File: config.mk
export PLATFORM = asap7
export DESIGN_NAME = fft_mag_ram_writer_flat
export DESIGN_NICKNAME = d
export VERILOG_FILES = /design/src/rtl/fft_mag_ram_writer_if.sv /design/src/rtl/fft_mag_ram_writer.sv /design/src/flat_wrapper.sv
export SDC_FILE = /design/constraint.sdc
export NUM_CORES = 1
export LEC_CHECK = 0
export BUFFER_PORTS_ARGS = -buffer_cell BUFx2_ASAP7_75t_R
export CAP_MARGIN = 20
export CORE_AREA = 1.2 1.2 29 29.2
export CORNER = BC
export DETAILED_ROUTE_END_ITERATION = 10
export DIE_AREA = 0 0 30.2 30.4
export HOLD_SLACK_MARGIN = 5.0
export PLACE_DENSITY_LB_ADDON = 0.05
export SLEW_MARGIN = 20
export SYNTH_ARGS = -nofsm -noshare
export SYNTH_HDL_FRONTEND = slang
export SYNTH_SLANG_ARGS = --single-unit
File: constraint.sdc
# times in ps, capacitances in fF
create_clock -name wr_clk_i -period 1670 [get_ports wr_clk_i]
set_clock_uncertainty 15 [all_clocks]
set_input_delay 83.5 -clock wr_clk_i [delete_from_list [all_inputs] [get_ports wr_clk_i]]
set_output_delay 83.5 -clock wr_clk_i [all_outputs]
set_load 3 [all_outputs]
File: src/rtl/fft_mag_ram_writer_if.sv
// Bundles the FFT output stream and the spectrum RAM write port shared by the
// FFT source / RAM side (master) and the magnitude writer (slave).
interface fft_mag_ram_writer_if #(
  parameter int ADDR_WIDTH = 10,
  parameter int IN_WIDTH   = 16,
  parameter int OUT_WIDTH  = 32
);
  logic                         s_valid;
  logic signed [IN_WIDTH-1:0]   s_re;
  logic signed [IN_WIDTH-1:0]   s_im;
  logic                         s_last;
  logic                         ram_wr_en;
  logic        [ADDR_WIDTH-1:0] ram_wr_addr;
  logic        [OUT_WIDTH-1:0]  ram_wr_data;

  modport master (
    output s_valid, s_re, s_im, s_last,
    input  ram_wr_en, ram_wr_addr, ram_wr_data
  );

  modport slave (
    input  s_valid, s_re, s_im, s_last,
    output ram_wr_en, ram_wr_addr, ram_wr_data
  );
endinterface

File: src/rtl/fft_mag_ram_writer.sv
// Captures one bin-aligned FFT frame, computes re^2+im^2 per bin and drives the
// spectrum RAM write port, handshaking arm/done with scope control.
module fft_mag_ram_writer #(
  parameter int ADDR_WIDTH = 10,
  parameter int IN_WIDTH   = 16,
  parameter int OUT_WIDTH  = 32
) (
  input  logic                wr_clk_i,
  input  logic                wr_rst_n_i,
  input  logic                arm_i,
  input  logic                clr_i,
  fft_mag_ram_writer_if.slave bus,
  output logic                busy_o,
  output logic                frame_done_o,
  output logic                ram_valid_o,
  output logic                len_err_o
);

  typedef enum logic [1:0] {IDLE, WAIT_SOF, CAPTURE, FLUSH} state_t;

  state_t                        state_q;
  logic        [ADDR_WIDTH-1:0]  cnt_q;
  logic                          flush_q;
  logic                          frame_done_q;
  logic                          ram_valid_q;
  logic                          len_err_q;

  logic                          s1_valid_q;
  logic        [ADDR_WIDTH-1:0]  s1_addr_q;
  logic signed [2*IN_WIDTH-1:0]  re_sq_q;
  logic signed [2*IN_WIDTH-1:0]  im_sq_q;
  logic                          wr_en_q;
  logic        [ADDR_WIDTH-1:0]  addr_q;
  logic        [OUT_WIDTH-1:0]   data_q;

  logic signed [2*IN_WIDTH-1:0]  re_ext_d;
  logic signed [2*IN_WIDTH-1:0]  im_ext_d;
  logic signed [2*IN_WIDTH-1:0]  re_sq_d;
  logic signed [2*IN_WIDTH-1:0]  im_sq_d;
  logic        [OUT_WIDTH-1:0]   sum_d;
  logic                          take_d;
  logic                          cnt_max_d;
  logic                          frame_end_d;

  assign take_d      = (state_q == CAPTURE) && bus.s_valid;
  assign cnt_max_d   = (cnt_q == {ADDR_WIDTH{1'b1}});
  assign frame_end_d = take_d && (cnt_max_d || bus.s_last);

  // Squares are non-negative and at most 2**30, so their sum always fits 32 bits.
  assign re_ext_d = {{IN_WIDTH{bus.s_re[IN_WIDTH-1]}}, bus.s_re};
  assign im_ext_d = {{IN_WIDTH{bus.s_im[IN_WIDTH-1]}}, bus.s_im};
  assign re_sq_d  = re_ext_d * re_ext_d;
  assign im_sq_d  = im_ext_d * im_ext_d;
  assign sum_d    = OUT_WIDTH'($unsigned(re_sq_q)) + OUT_WIDTH'($unsigned(im_sq_q));

  always_ff @(posedge wr_clk_i or negedge wr_rst_n_i) begin
    if (!wr_rst_n_i) begin
      state_q      <= IDLE;
      cnt_q        <= '0;
      flush_q      <= 1'b0;
      frame_done_q <= 1'b0;
      ram_valid_q  <= 1'b0;
      len_err_q    <= 1'b0;
    end else begin
      frame_done_q <= 1'b0;
      if (clr_i) begin
        state_q     <= IDLE;
        cnt_q       <= '0;
        flush_q     <= 1'b0;
        ram_valid_q <= 1'b0;
      end else begin
        case (state_q)
          IDLE: begin
            if (arm_i) begin
              state_q     <= WAIT_SOF;
              ram_valid_q <= 1'b0;
              len_err_q   <= 1'b0;
            end
          end
          WAIT_SOF: begin
            if (bus.s_valid && bus.s_last) begin
              state_q <= CAPTURE;
              cnt_q   <= '0;
            end
          end
          CAPTURE: begin
            if (take_d) begin
              cnt_q <= cnt_q + 1'b1;
              if (frame_end_d) begin
                state_q   <= FLUSH;
                flush_q   <= 1'b0;
                len_err_q <= !(cnt_max_d && bus.s_last);
              end
            end
          end
          FLUSH: begin
            // Two cycles drain the pipeline so done follows the final write.
            flush_q <= 1'b1;
            if (flush_q) begin
              state_q      <= IDLE;
              frame_done_q <= 1'b1;
              ram_valid_q  <= 1'b1;
            end
          end
          default: state_q <= IDLE;
        endcase
      end
    end
  end

  always_ff @(posedge wr_clk_i or negedge wr_rst_n_i) begin
    if (!wr_rst_n_i) begin
      s1_valid_q <= 1'b0;
      s1_addr_q  <= '0;
      re_sq_q    <= '0;
      im_sq_q    <= '0;
      wr_en_q    <= 1'b0;
      addr_q     <= '0;
      data_q     <= '0;
    end else if (clr_i) begin
      s1_valid_q <= 1'b0;
      wr_en_q    <= 1'b0;
    end else begin
      s1_valid_q <= take_d;
      if (take_d) begin
        s1_addr_q <= cnt_q;
        re_sq_q   <= re_sq_d;
        im_sq_q   <= im_sq_d;
      end
      wr_en_q <= s1_valid_q;
      if (s1_valid_q) begin
        addr_q <= s1_addr_q;
        data_q <= sum_d;
      end
    end
  end

  assign bus.ram_wr_en   = wr_en_q;
  assign bus.ram_wr_addr = addr_q;
  assign bus.ram_wr_data = data_q;
  assign busy_o          = (state_q != IDLE);
  assign frame_done_o    = frame_done_q;
  assign ram_valid_o     = ram_valid_q;
  assign len_err_o       = len_err_q;

endmodule
File: src/flat_wrapper.sv
// flat-port wrapper written by rule: the top's interface ports become plain ports
module fft_mag_ram_writer_flat 
#(
  parameter int ADDR_WIDTH = 10,
  parameter int IN_WIDTH   = 16,
  parameter int OUT_WIDTH  = 32
)
  (wr_clk_i, wr_rst_n_i, arm_i, clr_i, busy_o, frame_done_o, ram_valid_o, len_err_o, bus_s_valid, bus_s_re, bus_s_im, bus_s_last, bus_ram_wr_en, bus_ram_wr_addr, bus_ram_wr_data);
  fft_mag_ram_writer_if #(.ADDR_WIDTH(ADDR_WIDTH), .IN_WIDTH(IN_WIDTH), .OUT_WIDTH(OUT_WIDTH)) bus_i ();
  input  logic wr_clk_i;
  input  logic wr_rst_n_i;
  input  logic arm_i;
  input  logic clr_i;
  output logic busy_o;
  output logic frame_done_o;
  output logic ram_valid_o;
  output logic len_err_o;
  input wire logic [$bits(bus_i.s_valid)-1:0] bus_s_valid;
  input wire logic [$bits(bus_i.s_re)-1:0] bus_s_re;
  input wire logic [$bits(bus_i.s_im)-1:0] bus_s_im;
  input wire logic [$bits(bus_i.s_last)-1:0] bus_s_last;
  output wire logic [$bits(bus_i.ram_wr_en)-1:0] bus_ram_wr_en;
  output wire logic [$bits(bus_i.ram_wr_addr)-1:0] bus_ram_wr_addr;
  output wire logic [$bits(bus_i.ram_wr_data)-1:0] bus_ram_wr_data;
  assign bus_i.s_valid = bus_s_valid;
  assign bus_i.s_re = bus_s_re;
  assign bus_i.s_im = bus_s_im;
  assign bus_i.s_last = bus_s_last;
  assign bus_ram_wr_en = bus_i.ram_wr_en;
  assign bus_ram_wr_addr = bus_i.ram_wr_addr;
  assign bus_ram_wr_data = bus_i.ram_wr_data;
  fft_mag_ram_writer #(.ADDR_WIDTH(ADDR_WIDTH), .IN_WIDTH(IN_WIDTH), .OUT_WIDTH(OUT_WIDTH)) u_core (.wr_clk_i(wr_clk_i), .wr_rst_n_i(wr_rst_n_i), .arm_i(arm_i), .clr_i(clr_i), .bus(bus_i), .busy_o(busy_o), .frame_done_o(frame_done_o), .ram_valid_o(ram_valid_o), .len_err_o(len_err_o));
endmodule
# Word level (Yosys, flattened, before mapping)
# Cells that the tools add are included.
# Widths: inputs -> output; s select.
# classes
add_sub_neg	2
multipliers	2
eq_ne	12
muxes	27
n_bitwise	1
reduce_logical	19
# ops
op	count
$mul 16x16->32	2
$add 32x32->32	1
$mux 10	3
$pmux 10 s2	1
$mux 1	13
$mux 2	6
$ne 3x2->1 const B	4
$add 10x1->10 const B	1
$eq 10x10->1 const B	1
$reduce_and 5->1	2
$reduce_and 3->1	3
$reduce_bool 3->1	3
$pmux 2 s4	1
$pmux 1 s2	3
$eq 2x2->1 const B	2
$logic_and 1x1->1	4
$ne 2x1->1 const B	2
$reduce_and 2->1	2
$reduce_bool 2->1	2
$ne 3x3->1 const B	1
$eq 2x1->1 const B	1
$logic_not 2->1	1
$ne 2x2->1 const B	1
$logic_not 1->1	1
other kinds (2)	2
# word_totals
ff_bits	134
input_bits	38

# Depth between registers and ports, before layout
# Gate-level depths: netlist of the first run.
# depth
depth_word	7
ltp_mapped	27
ltp_nobuf	25

# Worst setup path after synthesis of the first run
# OpenSTA, ideal clock, no wires.
# synth_path
path_type	input to register
startpoint	input port bus_s_im[1]
endpoint	register u_core.im_sq_q[31]
t_arrival_ps	731.7
required_time_ps	1640.3
setup_slack_ps	908.7
path_stages	26
cell_sequence	BUFx2 BUFx2 BUFx2 NAND2x1 FAx1 FAx1 INVx1 FAx1 INVx1 FAx1 INVx1 FAx1 INVx1 FAx1 OR2x2 AND3x1 OA22x2 AO21x1 OA21x2 OA21x2 OA211x2 OA211x2 MAJx2 OA211x2 XNOR2x2 OA21x2
# synth_between
elab_chain_cells	1
# synth_lines
item	line_no	text
from (decl)	flat_wrapper.sv:20	input wire logic [$bits(bus_i.s_im)-1:0] bus_s_im;
$mul 16x16->32	fft_mag_ram_writer.sv:53	assign im_sq_d = im_ext_d * im_ext_d;
to (signal assigned)	fft_mag_ram_writer.sv:128	im_sq_q <= im_sq_d;
to (decl)	fft_mag_ram_writer.sv:31	logic signed [2*IN_WIDTH-1:0] im_sq_q;
# Every way passes these cells.
# A chain may end at the register's enable or synchronous reset.

# Final worst setup path of the first run
# layout_path
startpoint	input port bus_s_im[0]
endpoint	register u_core.im_sq_q[31]
# Same word-level chain as after synthesis.

==> impl_metrics.csv, run 1 <==
group,metric,value,unit
status,outcome,"finished, final reports clean",
critical_path,worstSetupStartpointType,"input pin",
sta,fin_tns_setup,0,ps
critical_path,crit_arrival,769,ps
drt,wl_per_cell,2.10,um
sta,slew_viol_final,0,
floorplan,fp.dieH,30.4,um
synthesis,syn-instance-count,2814,
critical_path,cp_top_family,"adder cells",
critical_path,reg2reg_depth,7,
drt,ant_nets,0,
grt,grt_use_total,9.05,%
sta,timing.fmax,1350,MHz
synthesis,ys.warnings.count,1,
finish,insertedDiodeCount,0,
placed_design,place_hpwl,5500,um
critical_path,critPathCaptureType,"flip-flop",
placed_design,io_buffers,84,
synthesis,yosysSeqAreaShare,14.6,%
drt,route.m4.wl,321,um
drt,top_layer,"M5",
drt,wl,6740,um
finish,nets,3297,
critical_path,worstReg2RegEnd,"u_core.im_sq_q[4]",
cts,clock_tree.root_cell,"BUFx8",
critical_path,crit_top_cell,"FAx1",
finish,area_delta_synth_final,5.50,%
cts,clk_pin_slew,9,ps
placed_design,place_congestion,0.580,
critical_path,r2r_slack,1213,ps
synthesis,synth_top_area_share,19.3,%
cts,clkSinkCount,132,
grt,grt_max_degree,61,
cts,cts_made_buffers,17,
floorplan,fp-row-count,103,
cts,cts_resized,0,
synthesis,async_reset_ff_share,100,%
critical_path,slowest_delay,48,ps
sta,hold_violations,0,
cts,cts_setup_buffers,0,
sta,rsz0062_at_grt,"false",
floorplan,die_area,918,um^2
sta,finalCritPeriodShare,44.5,%
grt,grt_pass1_vias,21152,
critical_path,crit_fanout,40,
cts,ctsHoldBuffers,0,
critical_path,critPathRequiredTime,1696,ps
critical_path,rr_startpoint,"u_core.state_q[1]",
synthesis,avgSynthCellArea,0.122,um^2
hold_path,worstHoldPathType,"in -> async",
sta,final.min_clock_period,742,ps
critical_path,criticalPathCategory,"in -> reg",
drt,firstDrtPassIters,4,
run,cap_violations,0,
synthesis,synth_cell_type_count,44,
drt,vias,21923,
sta,max_slew_margin,27.9,%
synthesis,netlist_area,343,um^2
finish,layout-drive-gt1-share,42.4,%
synthesis,ys_top_cells_by_area,"FAx1 19%, DFFASRHQNx1 15%, XNOR2x2 14%",
drt,routed_via_density,6.84,
floorplan,die_width,30.2,um
drt,drtIter0Drc,597,
synthesis,ys_ff_latch,132,
cts,cts_buffer_depth,2,
drt,drc,0,
cts,cts_tree,"done",
finish,fillerInstances,4232,
sta,setup_viol,0,
floorplan,num_io_pins,85,
critical_path,cp_slowest_cell,"FAx1",
floorplan,fp.coreArea,772,um^2
floorplan,start_util,44.5,%
cts,insertion_delay,61,ps
drt,drt-m2-wl,2840,um
grt,grt_pass1_wl,10900,um
grt,grt_overflow,0,
sta,tightest_slew,231,ps
drt,wl_m3,3490,um
cts,cts_max_level,4,
synthesis,yosysTopAreaCell,"FAx1",
critical_path,critPathBufInv,5,
synthesis,ys.flop_type,"DFFASRHQNx1",
cell usage in the layout, fill, tap and decap left out, types with 45 or more instances in the layout:
| cell | instances |
|---|---|
| NOR2x1 | 74 |
| FAx1 | 324 |
| TIEHIx1 | 133 |
| OR3x1 | 45 |
| AO21x1 | 85 |
| XNOR2x2 | 290 |
| MAJx2 | 167 |
| XOR2x2 | 148 |
| DFFASRHQNx1 | 132 |
| AND2x2 | 254 |
| OA21x2 | 140 |
| INVx1 | 564 |
| BUFx2 | 83 |
| NAND2x1 | 185 |
| AND3x1 | 62 |
| OR2x2 | 74 |
sequential cells by signal (all words and copies together), names as in the netlist:
| name | flops |
|---|---|
| u_core.bus.ram_wr_addr | 10 |
| u_core.re_sq_q | 31 |
| u_core.ram_valid_o | 1 |
| u_core.s1_addr_q | 10 |
| u_core.im_sq_q | 31 |
| u_core.bus.ram_wr_en | 1 |
| u_core.state_q | 2 |
| u_core.s1_valid_q | 1 |
| u_core.cnt_q | 10 |
| u_core.bus.ram_wr_data | 32 |
| u_core.frame_done_o | 1 |
| u_core.flush_q | 1 |
| u_core.len_err_o | 1 |
worst max-delay path by stage:
stage	startpoint	to	slack (ps)	cells past startpoint
after floorplan	bus_s_im[1]	u_core.im_sq_q[31]	909	26
after global placement	bus_s_im[1]	u_core.im_sq_q[31]	891	24
after detailed placement	bus_s_im[0]	u_core.im_sq_q[31]	877	26
after CTS	bus_s_im[0]	u_core.im_sq_q[31]	934	26
after global routing	bus_s_im[0]	u_core.im_sq_q[31]	908	26
final	bus_s_im[0]	u_core.im_sq_q[31]	928	26
kinds of logic (layout without fill, tap and decap cells):
logic type | after synthesis | after routing | share of synthesized area [%]
compound gates | 342 | 342 | 10.7
xor+xnor | 444 | 444 | 20.8
fa+ha+maj | 491 | 491 | 25.6
buf+inv | 683 | 685 | 9.72
flops | 132 | 132 | 14.6
other cells | 1 | 133 | 0.0127
simple gates | 721 | 721 | 18.6
cell usage after synthesis (6+ instances only):
library cell / number
OR3x1: 45
OA211x2: 34
AO21x1: 85
AOI21x1: 22
AND2x2: 254
OR4x1: 6
OAI21x1: 24
OA22x2: 7
BUFx2: 117
MAJx2: 167
DFFASRHQNx1: 132
XOR2x2: 148
FAx1: 324
OR2x2: 74
AND4x1: 8
NOR2x1: 74
AND3x1: 62
AO32x1: 9
OA21x2: 140
NAND2x1: 186
INVx1: 565
XNOR2x2: 290
worst reg2reg max path, stage by stage (launching register included):
cell	delay, ps
DFFASRHQNx1	64
INVx1	27
AND3x1	59
NAND2x2	99
INVx2	18
BUFx3	31
OA211x2	115
AOI21x1	11
metrics by stage:
stage / hold WS, ps / cell area [um^2] / cells / setup WS (ps) / utilization, %
floorplan: 21.9 / 349 / 2946 / 909 / -
global placement: 24.7 / 354 / 3173 / 891 / 45.9
detailed placement: 24.5 / 355 / 3174 / 877 / 46.0
CTS: 23.0 / 362 / 3206 / 934 / 46.9
global route: 23.2 / 362 / 3206 / 908 / 46.9
finish: 22.3 / 362 / 3206 / 928 / 46.9
cell type report:
| cell class | count | area, um^2 | share of cell area, % |
|---|---|---|---|
| tap | 258 | 7.52 | 2.08 |
| sequential | 132 | 50.0 | 13.8 |
| clock inverter | 8 | 0.714 | 0.197 |
| multi-input combinational | 1998 | 260 | 71.8 |
| tie | 133 | 5.82 | 1.61 |
| timing repair buffer | 88 | 6.72 | 1.86 |
| clock buffer | 24 | 6.77 | 1.87 |
| inverter | 565 | 24.7 | 6.83 |
metal layers:
metal | global-route usage [%] | vias to the layer above
M7 | 0 | -
M6 | 0 | 0
M5 | 1.02 | 0
M4 | 0.839 | 73
M3 | 19.2 | 754
M2 | 22.8 | 13114
M1 | - | 7982
Power of run 1 is not shown: default switching activity piles up to over one toggle a cycle in this logic, so the estimate is an artifact.
==> inputs of run 2 (changes only) <==
Settings changed: ABC_AREA set to 1.
Clock period 1670 ps to 690 ps, I/O delays scaled along.
==> run 2 against run 1 <==
  * Register-to-register slack got worse by 840 ps
  * Global-route usage increased by 0.19 points
  * Critical endpoint is now u_core.im_sq_q[30]
  * Non-clock buffer count increased by 49
  * Worst setup slack got worse by 840 ps
==> impl_metrics.csv, run 2 <==
group,metric,value,unit
sta,rsz0062_at_grt,"false",
hold_path,min_to,"u_core.state_q[1]",
sta,max_slew_margin,48.7,%
sta,finalCritPeriodShare,87.6,%
critical_path,worstReg2RegEnd,"u_core.bus.ram_wr_data[31]",
cts,cts_max_level,4,
grt,grt_pass1_vias,22211,
finish,post-route-util,47.7,%
sta,timing.fmax,1650,MHz
run,cap_violations,0,
floorplan,start_util,44.7,%
floorplan,die_width,30.2,um
synthesis,ys_top_cells_by_area,"FAx1 19%, XOR2x2 18%, DFFASRHQNx1 15%",
synthesis,async_reset_ff_share,100,%
placed_design,io_buffers,84,
drt,wl_per_cell,2.02,um
floorplan,fp.coreArea,772,um^2
synthesis,synth_top_area_share,19.2,%
placed_design,pre_cts_ws,33.1,ps
floorplan,num_io_pins,85,
synthesis,ys.warnings.count,1,
drt,ant_nets,0,
cts,cts_buffer_depth,2,
placed_design,place_hpwl,5790,um
synthesis,syn-instance-count,2920,
synthesis,synthXorXnorAreaFrac,20.6,%
synthesis,yosysSeqAreaShare,14.5,%
cts,cts_made_buffers,17,
grt,grt_overflow,0,
cts,cts_tree,"done",
sta,setup_viol,0,
synthesis,synth_fa_ha_area_share,20.8,%
hold_path,worstHoldPathType,"in -> reg",
sta,final.min_clock_period,605,ps
floorplan,fp-row-count,103,
sta,fin_tns_setup,0,ps
cts,cts_setup_buffers,0,
sta,tightest_slew,164,ps
finish,layout-drive-gt1-share,32.4,%
finish,mostFrequentLayoutCells,"656 x INVx1, 380 x XOR2x2, 324 x FAx1, 282 x AND2x2, 254 x NOR2x1",
critical_path,rr_startpoint,"u_core.re_sq_q[2]",
placed_design,place_congestion,0.563,
critical_path,critPathLaunch,"bus_s_im[2]",
finish,largest_reg_flops,32,
synthesis,synth_cell_type_count,38,
critical_path,crit_fanout,19,
critical_path,worstSetupStartpointType,"input pin",
grt,grt_max_degree,107,
drt,firstDrtPassIters,4,
synthesis,synth-compound-area-share,13.8,%
synthesis,netlist_area,345,um^2
cts,clock_tree.root_cell,"BUFx8",
hold_path,hold_depth,5,
drt,wl,6790,um
grt,grt_pass1_wl,11200,um
finish,insertedDiodeCount,0,
critical_path,crit_arrival,627,ps
grt,grt_use_total,9.25,%
synthesis,yosysTopAreaCell,"FAx1",
floorplan,fp.dieH,30.4,um
sta,whs,9.49,ps
drt,routed_via_density,6.57,
drt,drc,0,
critical_path,criticalPathCategory,"in -> reg",
critical_path,critPathRequiredTime,712,ps
critical_path,critPathCaptureType,"flip-flop",
synthesis,netlist_top_cells_count,"656 x INVx1, 380 x XOR2x2, 324 x FAx1",
synthesis,avgSynthCellArea,0.118,um^2
sta,timing.final.ws_setup,85.3,ps
hold_path,hold_path.startpoint,"clr_i",
cts,clkSinkCount,132,
synthesis,ys.flop_type,"DFFASRHQNx1",
floorplan,die_area,918,um^2
drt,drtIter0Drc,411,
finish,final_common_cell,"INVx1",
drt,vias,22136,
cts,insertion_delay,60,ps
cts,clk_pin_slew,10,ps
synthesis,synth_comb_area_leader,"adder cells",
status,outcome,"finished, final reports clean",
sta,hold_violations,0,
sta,slew_viol_final,0,
finish,nets,3459,
synthesis,yosysMostFrequentCell,"INVx1",
critical_path,reg2reg_depth,15,
synthesis,synth-simple-area-share,19.4,%
critical_path,r2r_slack,368,ps
synthesis,ys_ff_latch,132,
finish,area_delta_synth_final,6.75,%
==> run 2: changes by cell type after synthesis, moves of 28 or more <==
cell,delta
AND2x2,+28
AO21x1,+120
AO32x1,+51
INVx1,+91
MAJx2,-125
NAND2x1,-44
NOR2x1,+181
OA211x2,-32
OA21x2,-98
OAI21x1,+28
OR2x2,-60
OR3x1,-45
XNOR2x2,-236
XOR2x2,+232
==> run 2: cells by family after synthesis <==
family / after synthesis
other cells: 1
compound gates: 454
xor+xnor: 442
flops: 132
simple gates: 751
buf+inv: 774
fa+ha+maj: 366
==> run 2: worst max-delay path by stage <==
stage / to / cells past startpoint
final: u_core.im_sq_q[30] / 23
after global routing: u_core.im_sq_q[30] / 23
after CTS: u_core.im_sq_q[30] / 23
after detailed placement: u_core.re_sq_q[30] / 20
after global placement: u_core.re_sq_q[30] / 20
after floorplan: u_core.im_sq_q[27] / 29
==> run 2: layout make-up <==
| class | instances | area (um^2) |
|---|---|---|
| clock buffer | 18 | 5.48 |
| clock inverter | 14 | 1.81 |
| fill | 4332 | 404 |
| inverter | 663 | 29.1 |
| multi-input combinational | 2013 | 257 |
| sequential | 132 | 50.0 |
| tap | 258 | 7.52 |
| tie | 133 | 5.82 |
| timing repair buffer | 137 | 11.1 |
==> run 2: repair_timing <==
action / 4_1_cts / 5_1_grt
hold endpoints to repair: 56 / 0
hold buffers: 13 / 0
gates resized for setup: 0 / 0
endpoints found under the setup margin: 0 / 0
==> run 2: worst max-delay path, stage by stage <==
cell	delay (ps)
BUFx2	11
BUFx2	34
NAND2x1	26
XOR2x2	35
XOR2x2	28
FAx1	47
FAx1	58
FAx1	37
INVx1	17
FAx1	32
INVx1	15
FAx1	54
XOR2x2	33
AND2x2	19
AO21x1	14
AO21x1	20
AOI21x1	13
INVx1	11
AO21x1	20
AO21x1	22
AOI21x1	11
XOR2x2	21
OAI21x1	8
==> run 2: layer usage <==
metal  GRT usage, %  vias up  wire length (um)  part of all wire, %
M2             21.5    13076              2670                   39
M1                -     8289                 -                    -
M7                0        -                 0                    0
M3             21.0      697              3750                   55
M5            0.950        0                75                  1.1
M4            0.957       74               294                  4.3
M6                0        0                 0                    0
==> run 2: stage by stage <==
step                      instance area (um^2)  instances
after CTS                                  368       3367
final                                      368       3368
after detailed placement                   359       3322
after global routing                       368       3368
after floorplan                            350       3052
after global placement                     359       3321
Power of run 2 is left out for the same reason.
==> inputs of run 3 (changes only) <==
Clock period 690 ps to 550 ps, I/O delays scaled along.
==> run 3 against run 2 <==
  * Die area is the same
  * Non-clock buffer count grew 479
  * First-iteration DRC count grew 36%
==> impl_metrics.csv, run 3 (synthesis results as in run 2) <==
group,metric,value,unit
finish,post-route-util,53.5,%
drt,firstDrtPassIters,4,
sta,hold_violations,0,
finish,mostFrequentLayoutCells,"650 x INVx1, 485 x BUFx3, 380 x XOR2x2, 324 x FAx1, 275 x AND2x2",
run,cap_violations,0,
drt,vias,23926,
status,outcome,"finished, final reports clean",
cts,insertion_delay,60,ps
critical_path,criticalPathCategory,"in -> reg",
critical_path,crit_arrival,554,ps
drt,routed_via_density,6.22,
sta,timing.final.ws_setup,18.4,ps
critical_path,critPathLaunch,"bus_s_re[9]",
grt,grt_util_m4,0.873,%
grt,grt_use_total,9.59,%
grt,grt_most_used_layer,"M2",
finish,final_common_cell,"INVx1",
hold_path,hold_depth,5,
floorplan,fp-row-count,103,
drt,drtIter0Drc,560,
floorplan,die_width,30.2,um
grt,grt_overflow,0,
grt,grt_pass1_vias,23843,
sta,final.min_clock_period,532,ps
sta,slew_viol_final,0,
floorplan,fp.coreArea,772,um^2
critical_path,worstSetupStartpointType,"input pin",
critical_path,rr_startpoint,"u_core.state_q[0]",
cts,cts_max_level,4,
cts,clk_pin_slew,11,ps
finish,area_delta_synth_final,19.8,%
hold_path,worstHoldPathType,"in -> reg",
finish,nets,3938,
finish,largest_reg_flops,32,
sta,max_slew_margin,34.1,%
drt,wl,7010,um
critical_path,reg2reg_depth,7,
cts,cts_made_buffers,17,
cts,cts_tree,"done",
critical_path,critPathCaptureType,"flip-flop",
floorplan,fp.dieH,30.4,um
grt,grtUsagem2,22.7,%
sta,setup_viol,0,
placed_design,io_buffers,84,
critical_path,critPathRequiredTime,572,ps
finish,layout-drive-gt1-share,41.8,%
floorplan,start_util,44.7,%
placed_design,place_congestion,0.587,
grt,grt.m3_usage,21.6,%
finish,insertedDiodeCount,0,
grt,grt_pass1_wl,11700,um
sta,tightest_slew,211,ps
critical_path,crit_fanout,8,
floorplan,die_area,918,um^2
hold_path,hold_path.startpoint,"bus_s_im[2]",
finish,layout.cells.non_filler,3846,
placed_design,pre_cts_ws,-48.6,ps
drt,drc,0,
sta,timing.fmax,1880,MHz
grt,grt_max_degree,63,
sta,finalCritPeriodShare,96.7,%
cts,cts_buffer_depth,2,
drt,wl_per_cell,1.82,um
drt,ant_nets,0,
placed_design,place_inst,3780,
placed_design,place_hpwl,6280,um
cts,clkSinkCount,132,
sta,rsz0062_at_grt,"false",
floorplan,num_io_pins,85,
cts,clock_tree.root_cell,"BUFx8",
-- run 3: changes by cell type in the layout (fill, tap and decap cells not counted), moves of 5 or more --
cell	before	now
AND2x2	282	275
BUFx3	38	485
BUFx6f	1	34
NAND2x2	4	9
AND2x4	1	8
INVx1	656	650
INVx2	7	12
NAND2x1	142	137
-- run 3: timing repair --
action	CTS	global route
setup buffers	0	19
endpoints found under the hold margin	65	0
gates resized for setup	0	10
endpoints found under the setup margin	0	17
hold buffers	16	0
-- run 3: worst paths after layout --
path                                  endpoint  slack, ps
max in group asynchronous   u_core.im_sq_q[29]        401
min reg2reg                u_core.s1_addr_q[0]         26
max reg2reg                  u_core.im_sq_q[4]        197
max                         u_core.re_sq_q[30]         18
min                          u_core.im_sq_q[4]          5
min in group asynchronous  u_core.s1_addr_q[2]          9
-- run 3: final cells by class --
| type | count | area [um^2] |
|---|---|---|
| Sequential cell | 132 | 50.0 |
| Multi-Input combinational cell | 2013 | 258 |
| Clock buffer | 21 | 6.08 |
| Fill cell | 4419 | 359 |
| Inverter | 663 | 29.2 |
| Timing Repair Buffer | 616 | 54.7 |
| Clock inverter | 10 | 1.65 |
| Tap cell | 258 | 7.52 |
| Tie cell | 133 | 5.82 |
-- run 3: layer usage --
layer	wire length (um)	part of all wire, %	vias to the layer above
M5	74	1.1	0
M6	0	0	0
M1	-	-	9242
M7	0	0	-
M4	327	4.7	91
M3	3850	55	796
M2	2760	39	13797
-- run 3: per-stage QoR --
step	instance area (um^2)	hold slack (ps)	setup TNS, ps
global placement	402	25.3	-861
floorplan	355	-4.40	-278
detailed placement	402	25.5	-1015
CTS	411	6.22	0
finish	413	4.98	0
global route	413	5.41	0
-- run 3: worst max-delay path, cell delays in order --
cell and delay [ps]:
BUFx2 22, NAND2x1 18, XNOR2x2 29, XOR2x2 29
INVx1 12, FAx1 41, INVx1 17, BUFx3 18
FAx1 42, FAx1 55, FAx1 38, BUFx3 20
FAx1 46, NOR2x1 23, NOR2x2 14, AND2x2 18
AO221x1 20, AO21x1 18, AOI21x1 12, XOR2x1 14
OAI21x1 12
Power of run 3 is left out for the same reason.
